File: src/rtl/seq_pattern_detector_if.sv
// ---------------------------------------------------------------------------
// | Module  : seq_pattern_detector_if                                        |
// | Brief   : Config/stream/result bundle for seq_pattern_detector.          |
// |           cnt_clr is present only when SEQ_DET_CNT_CLR_EN is defined.    |
// | Revision: 1.0  initial release                                           |
// ---------------------------------------------------------------------------
`default_nettype none

interface seq_pattern_detector_if #(
  parameter int MAX_LEN = 8,
  parameter int CNT_W   = 8,
  parameter int LEN_W   = $clog2(MAX_LEN + 1)
);
  logic               cfg_we;
  logic [MAX_LEN-1:0] cfg_pattern;
  logic [LEN_W-1:0]   cfg_len;
  logic               cfg_overlap;
  logic               in_valid;
  logic               in_bit;
`ifdef SEQ_DET_CNT_CLR_EN
  logic               cnt_clr;
`endif
  logic               armed;
  logic               detected;
  logic [CNT_W-1:0]   match_count;

  modport master (
    output cfg_we, cfg_pattern, cfg_len, cfg_overlap, in_valid, in_bit,
`ifdef SEQ_DET_CNT_CLR_EN
    output cnt_clr,
`endif
    input  armed, detected, match_count
  );

  modport slave (
    input  cfg_we, cfg_pattern, cfg_len, cfg_overlap, in_valid, in_bit,
`ifdef SEQ_DET_CNT_CLR_EN
    input  cnt_clr,
`endif
    output armed, detected, match_count
  );
endinterface

`default_nettype wire

File: src/rtl/seq_pattern_detector.sv
// ---------------------------------------------------------------------------
// | Module  : seq_pattern_detector                                           |
// | Brief   : Run-time configurable serial pattern detector with registered  |
// |           match pulse and saturating counter. Optional synchronous       |
// |           counter clear enabled by macro SEQ_DET_CNT_CLR_EN.             |
// | Revision: 1.0  initial release                                           |
// ---------------------------------------------------------------------------
`default_nettype none

module seq_pattern_detector #(
  parameter int MAX_LEN = 8,
  parameter int CNT_W   = 8,
  parameter int LEN_W   = $clog2(MAX_LEN + 1)
) (
  input  wire logic              clk,
  input  wire logic              rst,
  seq_pattern_detector_if.slave  bus
);

  typedef enum logic [0:0] {
    S_UNCFG = 1'b0,
    S_ARMED = 1'b1
  } state_e;

  state_e             state_q;
  logic               armed_q;
  logic               detected_q;
  logic [CNT_W-1:0]   count_q;
  logic [MAX_LEN-1:0] hist_q;
  logic [LEN_W-1:0]   fill_q;
  logic [MAX_LEN-1:0] pat_q;
  logic [LEN_W-1:0]   len_q;
  logic               ovl_q;

  logic [MAX_LEN-1:0] w_cand;
  logic [MAX_LEN-1:0] w_mask;
  logic               w_fill_ok;
  logic               w_hit;
  logic               w_cfg_legal;
  logic [LEN_W-1:0]   fill_d;

  assign w_cand = {hist_q[MAX_LEN-2:0], bus.in_bit};

  // Mask selects the low len_q bits so pattern bits above the length are ignored.
  always_comb begin
    w_mask = '0;
    for (int i = 0; i < MAX_LEN; i++) begin
      w_mask[i] = (LEN_W'(i) < len_q);
    end
  end

  // Widened by one bit so fill_q + 1 cannot wrap when MAX_LEN + 1 is a power of two.
  assign w_fill_ok   = ({1'b0, fill_q} + (LEN_W+1)'(1)) >= {1'b0, len_q};
  assign w_hit       = w_fill_ok && (((w_cand ^ pat_q) & w_mask) == '0);
  assign w_cfg_legal = (bus.cfg_len != '0) && (bus.cfg_len <= LEN_W'(MAX_LEN));
  assign fill_d      = (fill_q == LEN_W'(MAX_LEN)) ? fill_q : fill_q + LEN_W'(1);

  always_ff @(posedge clk or posedge rst) begin
    if (rst) begin
      state_q    <= S_UNCFG;
      armed_q    <= 1'b0;
      detected_q <= 1'b0;
      count_q    <= '0;
      hist_q     <= '0;
      fill_q     <= '0;
      pat_q      <= '0;
      len_q      <= '0;
      ovl_q      <= 1'b0;
    end else begin
      detected_q <= 1'b0;
      if (bus.cfg_we) begin
        // Configuration takes priority; a coincident in_bit is dropped.
        pat_q   <= bus.cfg_pattern;
        len_q   <= bus.cfg_len;
        ovl_q   <= bus.cfg_overlap;
        hist_q  <= '0;
        fill_q  <= '0;
        count_q <= '0;
        state_q <= w_cfg_legal ? S_ARMED : S_UNCFG;
        armed_q <= w_cfg_legal;
      end else if ((state_q == S_ARMED) && bus.in_valid) begin
        if (w_hit && !ovl_q) begin
          hist_q <= '0;
          fill_q <= '0;
        end else begin
          hist_q <= w_cand;
          fill_q <= fill_d;
        end
        if (w_hit) begin
          detected_q <= 1'b1;
          if (count_q != {CNT_W{1'b1}}) begin
            count_q <= count_q + CNT_W'(1);
          end
        end
      end
`ifdef SEQ_DET_CNT_CLR_EN
      if (bus.cnt_clr) begin
        count_q <= '0;
      end
`endif
    end
  end

  assign bus.armed       = armed_q;
  assign bus.detected    = detected_q;
  assign bus.match_count = count_q;

endmodule

`default_nettype wire

File: src/flat_wrapper.sv
// flat-port wrapper written by rule: the top's interface ports become plain ports
module seq_pattern_detector_flat 
#(
  parameter int MAX_LEN = 8,
  parameter int CNT_W   = 8,
  parameter int LEN_W   = $clog2(MAX_LEN + 1)
)
  (clk, rst, bus_cfg_we, bus_cfg_pattern, bus_cfg_len, bus_cfg_overlap, bus_in_valid, bus_in_bit, bus_armed, bus_detected, bus_match_count);
  seq_pattern_detector_if #(.MAX_LEN(MAX_LEN), .CNT_W(CNT_W), .LEN_W(LEN_W)) bus_i ();
  input  wire logic clk;
  input  wire logic rst;
  input wire logic [$bits(bus_i.cfg_we)-1:0] bus_cfg_we;
  input wire logic [$bits(bus_i.cfg_pattern)-1:0] bus_cfg_pattern;
  input wire logic [$bits(bus_i.cfg_len)-1:0] bus_cfg_len;
  input wire logic [$bits(bus_i.cfg_overlap)-1:0] bus_cfg_overlap;
  input wire logic [$bits(bus_i.in_valid)-1:0] bus_in_valid;
  input wire logic [$bits(bus_i.in_bit)-1:0] bus_in_bit;
  output wire logic [$bits(bus_i.armed)-1:0] bus_armed;
  output wire logic [$bits(bus_i.detected)-1:0] bus_detected;
  output wire logic [$bits(bus_i.match_count)-1:0] bus_match_count;
  assign bus_i.cfg_we = bus_cfg_we;
  assign bus_i.cfg_pattern = bus_cfg_pattern;
  assign bus_i.cfg_len = bus_cfg_len;
  assign bus_i.cfg_overlap = bus_cfg_overlap;
  assign bus_i.in_valid = bus_in_valid;
  assign bus_i.in_bit = bus_in_bit;
  assign bus_armed = bus_i.armed;
  assign bus_detected = bus_i.detected;
  assign bus_match_count = bus_i.match_count;
  seq_pattern_detector #(.MAX_LEN(MAX_LEN), .CNT_W(CNT_W), .LEN_W(LEN_W)) u_core (.clk(clk), .rst(rst), .bus(bus_i));
endmodule
File: config.mk
export PLATFORM = asap7
export DESIGN_NAME = seq_pattern_detector_flat
export DESIGN_NICKNAME = d
export VERILOG_FILES = /design/src/rtl/seq_pattern_detector_if.sv /design/src/rtl/seq_pattern_detector.sv /design/src/flat_wrapper.sv
export SDC_FILE = /design/constraint.sdc
export NUM_CORES = 1
export LEC_CHECK = 0
export ABC_AREA = 0
export BUFFER_PORTS_ARGS = -buffer_cell BUFx3_ASAP7_75t_R
export CORE_MARGIN = 1
export CORE_UTILIZATION = 51
export CORNER = TC
export CTS_CLUSTER_SIZE = 24
export DETAILED_ROUTE_END_ITERATION = 10
export PLACE_DENSITY = 0.77
export SLEW_MARGIN = 30
export SYNTH_ARGS = -nofsm -noshare
export SYNTH_HDL_FRONTEND = slang
export SYNTH_SLANG_ARGS = --single-unit
File: constraint.sdc
# times in ps, capacitances in fF
create_clock -name clk -period 810 [get_ports clk]
set_input_delay 121.5 -clock clk [delete_from_list [all_inputs] [get_ports clk]]
set_output_delay 121.5 -clock clk [all_outputs]
set_load 2 [all_outputs]
==> flow_metrics.tcl, run 1 <==
set metrics [dict create \
    diodes 0 \
    comb_power_share 0.237 \
    cp-start-kind "flop" \
    r2r_setup_slack_ps 441 \
    die-area_um2 88.2 \
    setup_ws_ps 441 \
    grt_first_pass_wirelength_um 770 \
    dp_hpwl_um 354 \
    grtUsageTotal 0.0690 \
    min_period_ps 369 \
    holdPathStages 1 \
    hold_viol 0 \
    place.gp.congestion 0.533 \
    yosys_warnings 1 \
    setup_viol 0 \
    portBuffers 27 \
    ys.flop_type "DFFASRHQNx1" \
    die_w_um 9.39 \
    first_global_vias 1791 \
    fin_nets 261 \
    wl_m4_um 36 \
    ys_ff_latch 34 \
    worstSetupPathType "flop to flop" \
    cap_violations 0 \
    totalWireLength_um 463 \
    syn_area_um2 27.9 \
    fmax_mhz 2710 \
    slew_violations 0 \
    internal-power_w 0.0000694 \
    clkPwrFrac 0.340 \
    initial_utilization 0.520 \
    area_delta_synth_final_pct 20.5 \
    cts-root-buf "BUFx2" \
    rsz0062_at_grt "false" \
    drtAntennaViolNets 0 \
    status "finished clean" \
    die-height_um 9.39 \
    worstReg2RegEnd "u_core.bus.match_count[5]$_DFFE_PP0P_" \
    cts_max_level 2 \
    ctsLongestPathBuffers 2 \
    vdd_ir_drop_max_v 0.000743 \
    ff2ff_path_depth 7 \
    grt_max_degree 35 \
    worstHoldEndpoint "u_core.fill_q[3]$_DFFE_PP0P_" \
    fp-row-count 27 \
    numCtsBuffers 5 \
    synthCells 183 \
    cts_hold_buf 0 \
    initialDrtViolationCount 44 \
    powerDensity_nw_per_um2 3030 \
    syn_area_per_cell_um2 0.152 \
    cts_setup_buffers 0 \
    swShare 0.317 \
    via_count 1830 \
    period_share 0.456 \
    fin_worst_skew_ps 4.56 \
    cts_tree "built" \
    p_leak_nw 23.0 \
    worst_slew_pin_slew_ps 123 \
    post_drt_wl_per_cell_um 1.55 \
    switchingPower_w 0.0000322 \
    synth-seq-area-share 0.463 \
    async_flop_share 1.00 \
    clk_latency_ps 51 \
    crit_path_end_kind "flop" \
    crit_arrival_ps 407 \
    drc 0 \
    overflow 0 \
    ioPinCount 28 \
    holdCritStartpoint "u_core.fill_q[3]$_DFFE_PP0P_" \
    synth_cell_types 32 \
    hp-class "flop to flop" \
    wl_m2_um 174 \
    cts.repair.resized 0 \
    first_pass_iters 4 \
    timing.rr.start "u_core.len_q[3]$_DFFE_PP0P_" \
    seqPwrFrac 0.423 \
    coreArea_um2 53.5 \
    clock_sinks 34 \
    max-slew-margin-rel 0.615 \
    clk_pin_slew_ps 31 \
    tns_ps 0 \
    cp_max_fo 10 \
    drive_gt1_frac 0.377 \
    required_ps 847 \
    avgViaCountPerCell 6.14 \
    wl_m3_um 233 \
    place_ws_ps 429 \
]
## worst max-delay path, stage by stage (launching register included)
cell	delay, ps
DFFASRHQNx1	95
OA211x2	59
OA22x2	25
OA211x2	39
OA211x2	43
NAND3x2	32
OR5x1	32
AND3x2	27
## per-layer routing
layer / global-route usage / share of wire
M2: 0.146 / 0.38
M3: 0.138 / 0.50
M5: 0.0282 / 0.039
M6: 0 / 0
M4: 0.0256 / 0.078
M7: 0 / 0
## state kept, by name, indices dropped and copies added (netlist names)
signal,cells
u_core.pat_q,8
u_core.ovl_q,1
u_core.len_q,4
u_core.hist_q,7
u_core.fill_q,4
u_core.bus.detected,1
u_core.bus.match_count,8
u_core.bus.armed,1
## stage by stage
step	util	area (um2)	hold WS, ps	total power, W	cells
final	0.627	33.6	60.9	0.000102	298
after global routing	0.627	33.6	62.6	0.000105	298
after CTS	0.627	33.6	60.6	0.000102	298
after detailed placement	0.610	32.7	62.3	0.0000682	290
after global placement	0.610	32.7	60.5	0.0000679	290
after floorplan	-	29.3	57.7	0.0000645	216
## cells in the final DEF, fill, tap and decap left out, types with 3 or more instances in the layout
master       count
TIEHIx1         34
AND2x2           6
OA211x2          5
OR2x2            6
BUFx2            5
OAI22x1         10
XOR2x2           3
BUFx3           29
INVx1           19
OAI21x1          4
OA21x2          17
AND3x1          10
BUFx8            3
XNOR2x2          8
NOR2x1           5
OR3x1            6
NAND2x1         15
DFFASRHQNx1     34
AO21x1           8
## cell type report
cell class | instances | area, um2
Tap cell | 54 | 1.57
Tie cell | 34 | 1.49
Sequential cell | 34 | 12.9
Inverter | 19 | 0.831
Clock buffer | 8 | 0.889
Multi-Input combinational cell | 120 | 13.4
Fill cell | 270 | 20.0
Timing Repair Buffer | 29 | 2.54
## logic make-up (layout without fill, tap and decap cells)
logic type / after synthesis / in the layout / share of synthesized area
AND/OR/NAND/NOR: 55 / 55 / 0.184
AO/OA/AOI/OAI: 53 / 53 / 0.227
buffers and inverters: 28 / 56 / 0.0565
other: 1 / 34 / 0.00157
flip-flops: 34 / 34 / 0.463
adder cells (fa/ha/maj): 1 / 1 / 0.00471
XOR/XNOR: 11 / 11 / 0.0633
## synthesized netlist by cell type (2+ instances only)
library cell | count | share of area
DFFASRHQNx1 | 34 | 0.46
INVx1 | 19 | 0.030
OA21x2 | 17 | 0.062
NAND2x1 | 15 | 0.047
AND3x1 | 10 | 0.031
OAI22x1 | 10 | 0.052
AO21x1 | 8 | 0.025
XNOR2x2 | 8 | 0.046
BUFx2 | 7 | 0.018
AND2x2 | 6 | 0.019
OR2x2 | 6 | 0.019
OR3x1 | 6 | 0.019
NOR2x1 | 5 | 0.016
OA211x2 | 5 | 0.021
OAI21x1 | 4 | 0.017
XOR2x2 | 3 | 0.017
AND3x2 | 2 | 0.0073
AO31x2 | 2 | 0.017
AO32x1 | 2 | 0.0084
OA22x2 | 2 | 0.010
## power groups by stage
stage / registers [W] / clock network, W / logic (W)
2_1_floorplan: 0.0000428 / 0 / 0.0000217
3_5_place_dp: 0.0000441 / 0 / 0.0000241
4_1_cts: 0.0000430 / 0.0000348 / 0.0000241
3_3_place_gp: 0.0000441 / 0 / 0.0000237
6_report: 0.0000430 / 0.0000345 / 0.0000241
5_1_grt: 0.0000432 / 0.0000359 / 0.0000253
## worst max-delay path by stage
| stage | startpoint | to | slack, ps | cells past startpoint |
|---|---|---|---|---|
| finish | u_core.len_q[3]$_DFFE_PP0P_ | u_core.bus.match_count[5]$_DFFE_PP0P_ | 441 | 7 |
| global route | u_core.len_q[3]$_DFFE_PP0P_ | u_core.bus.match_count[5]$_DFFE_PP0P_ | 434 | 7 |
| CTS | u_core.len_q[3]$_DFFE_PP0P_ | u_core.bus.match_count[5]$_DFFE_PP0P_ | 443 | 7 |
| detailed placement | bus_in_bit | u_core.bus.match_count[5]$_DFFE_PP0P_ | 429 | 8 |
| global placement | bus_in_bit | u_core.bus.match_count[5]$_DFFE_PP0P_ | 435 | 8 |
| floorplan | bus_in_bit | u_core.bus.match_count[5]$_DFFE_PP0P_ | 458 | 7 |
Power figures use the tool's default switching activity.
==> run 2, diff against run 1 <==
==> constraint.sdc (replaced) <==
# times in ps, capacitances in fF
create_clock -name clk -period 350 [get_ports clk]
set_input_delay 52.5 -clock clk [delete_from_list [all_inputs] [get_ports clk]]
set_output_delay 52.5 -clock clk [all_outputs]
set_load 2 [all_outputs]
==> run 2 against run 1 <==
  * Global-route usage hardly changed
  * Wire length is 0.86% lower
  * Count of clock-buffer cells in the layout is 1 lower
  * Largest cell class unchanged
  * Register-to-register slack worse by 430 ps
  * Total power is 130% higher
  * Sequential cell count stayed put
  * Sequential power is 130% higher
  * Sequential share of layout area is 1.3 points lower
==> flow_metrics.tcl, run 2 (synthesized netlist as in run 1, its figures left out) <==
set metrics [dict create \
    status "finished clean" \
    initial_utilization 0.520 \
    multiInputGateArea_um2 13.4 \
    cp_common_cell "OA211x2" \
    min_period_ps 341 \
    grtUsageTotal 0.0690 \
    hp-class "input pin to flop" \
    timing.hold.ws_ps 13.2 \
    avgViaCountPerCell 6.18 \
    drive_gt1_frac 0.409 \
    portBuffers 27 \
    numCtsBuffers 5 \
    via_count 1922 \
    diodes 0 \
    post_drt_wl_per_cell_um 1.48 \
    worstSetupPathType "flop to flop" \
    crit_arrival_ps 378 \
    cts_max_level 2 \
    ctsLongestPathBuffers 2 \
    grt_max_degree 35 \
    die_w_um 9.39 \
    cp_max_fo 9 \
    fmax_mhz 2930 \
    cp-start-kind "flop" \
    drc 0 \
    totalWireLength_um 459 \
    first_pass_iters 4 \
    dp_hpwl_um 348 \
    final_cell_mix "BUFx3 (41), DFFASRHQNx1 (34), TIEHIx1 (34)" \
    period_share 0.975 \
    tns_ps 0 \
    hold_viol 0 \
    place.gp.congestion 0.545 \
    initialDrtViolationCount 36 \
    first_global_vias 1827 \
    setup_viol 0 \
    worst_slew_pin_slew_ps 123 \
    clk_pin_slew_ps 34 \
    n_fill_cell 283 \
    fin_worst_skew_ps 5.77 \
    drtAntennaViolNets 0 \
    grt_first_pass_wirelength_um 779 \
    required_ps 386 \
    regArea_um2 12.9 \
    total_power_w 0.000238 \
    clock_sinks 34 \
    crit_path_end_kind "flop" \
    setup_ws_ps 8.91 \
    coreArea_um2 53.5 \
    vdd_ir_drop_max_v 0.00167 \
    max-slew-margin-rel 0.615 \
    cts-root-buf "BUFx2" \
    powerDensity_nw_per_um2 6870 \
    cpPeakStageDelay_ps 86 \
    overflow 0 \
    die-area_um2 88.2 \
    cts_hold_buf 0 \
    ioPinCount 28 \
    cts.repair.resized 0 \
    slew_violations 0 \
    place_ws_ps 8.19 \
    mostFrequentLayoutCell "BUFx3" \
    path_cells "OA211x2, OA22x2, OA211x2, OA211x2, NAND3x2, OR5x1, AND3x2" \
    cts_tree "built" \
    clk_latency_ps 53 \
    cap_violations 0 \
    fp-row-count 27 \
    area_delta_synth_final_pct 24.6 \
    die-height_um 9.39 \
    slowest_stage "DFFASRHQNx1" \
    p_leak_nw 25.3 \
    rsz0062_at_grt "false" \
    fin_nets 274 \
]
## run 2: cell types whose count changed in the layout (fill, tap and decap cells not counted), sizes merged
| cell | previous run | this run |
|---|---|---|
| BUF | 37 | 49 |
| INV | 19 | 20 |
## run 2: power by group
group | switching (W) | internal (W) | total, W
clock network | 0.0000402 | 0.0000395 | 0.0000797
logic | 0.0000297 | 0.0000322 | 0.0000619
registers | 0.00000861 | 0.0000881 | 0.0000968
## run 2: area by class of cell
cell class              instances  area share
tie cells                      34      0.0428
repair buffers                 42       0.108
flip-flops and latches         34       0.371
multi-input cells             120       0.385
inverters                      19      0.0239
well taps                      54      0.0454
clock buffers                   7      0.0223
clock inverters                 1     0.00210
## run 2: path summary, 6_finish.rpt
path / from / to / slack, ps / cells past startpoint
min: bus_in_bit / u_core.hist_q[0]$_DFFE_PP0P_ / 13 / 3
min in group asynchronous: rst / u_core.pat_q[6]$_DFFE_PP0P_ / 29 / 3
max in group asynchronous: rst / u_core.fill_q[0]$_DFFE_PP0P_ / 288 / 3
max reg2reg: u_core.len_q[1]$_DFFE_PP0P_ / u_core.bus.match_count[5]$_DFFE_PP0P_ / 9 / 7
min reg2reg: u_core.fill_q[3]$_DFFE_PP0P_ / u_core.fill_q[3]$_DFFE_PP0P_ / 60 / 1
max: u_core.len_q[1]$_DFFE_PP0P_ / u_core.bus.match_count[5]$_DFFE_PP0P_ / 9 / 7
## run 2: through the flow
stage                     std cells  area (um2)   util
after floorplan                 216        29.3      -
after global placement          299        33.5  0.626
after detailed placement        299        33.5  0.626
after CTS                       307        34.4  0.642
after global routing            311        34.7  0.648
final                           311        34.7  0.648
## run 2: layer usage
layer | part of all wire | vias to the layer above | wire length (um) | global-route usage
M4 | 0.076 | 21 | 35 | 0.0228
M1 | - | 737 | - | -
M2 | 0.38 | 1066 | 174 | 0.149
M3 | 0.50 | 98 | 231 | 0.138
M7 | 0 | - | 0 | 0
M5 | 0.041 | 0 | 19 | 0.0268
M6 | 0 | 0 | 0 | 0
## run 2: repair_timing
item / CTS / global route
hold endpoints to repair: 0 / 0
endpoints found under the setup margin: 0 / 3
setup buffers: 0 / 4
## run 2: critical path, delay by kind of cell (launching register included)
kind,cells,cell delay (ps)
flip-flops,1,86
AND/OR/NAND/NOR,3,87
AO/OA/AOI/OAI,4,151
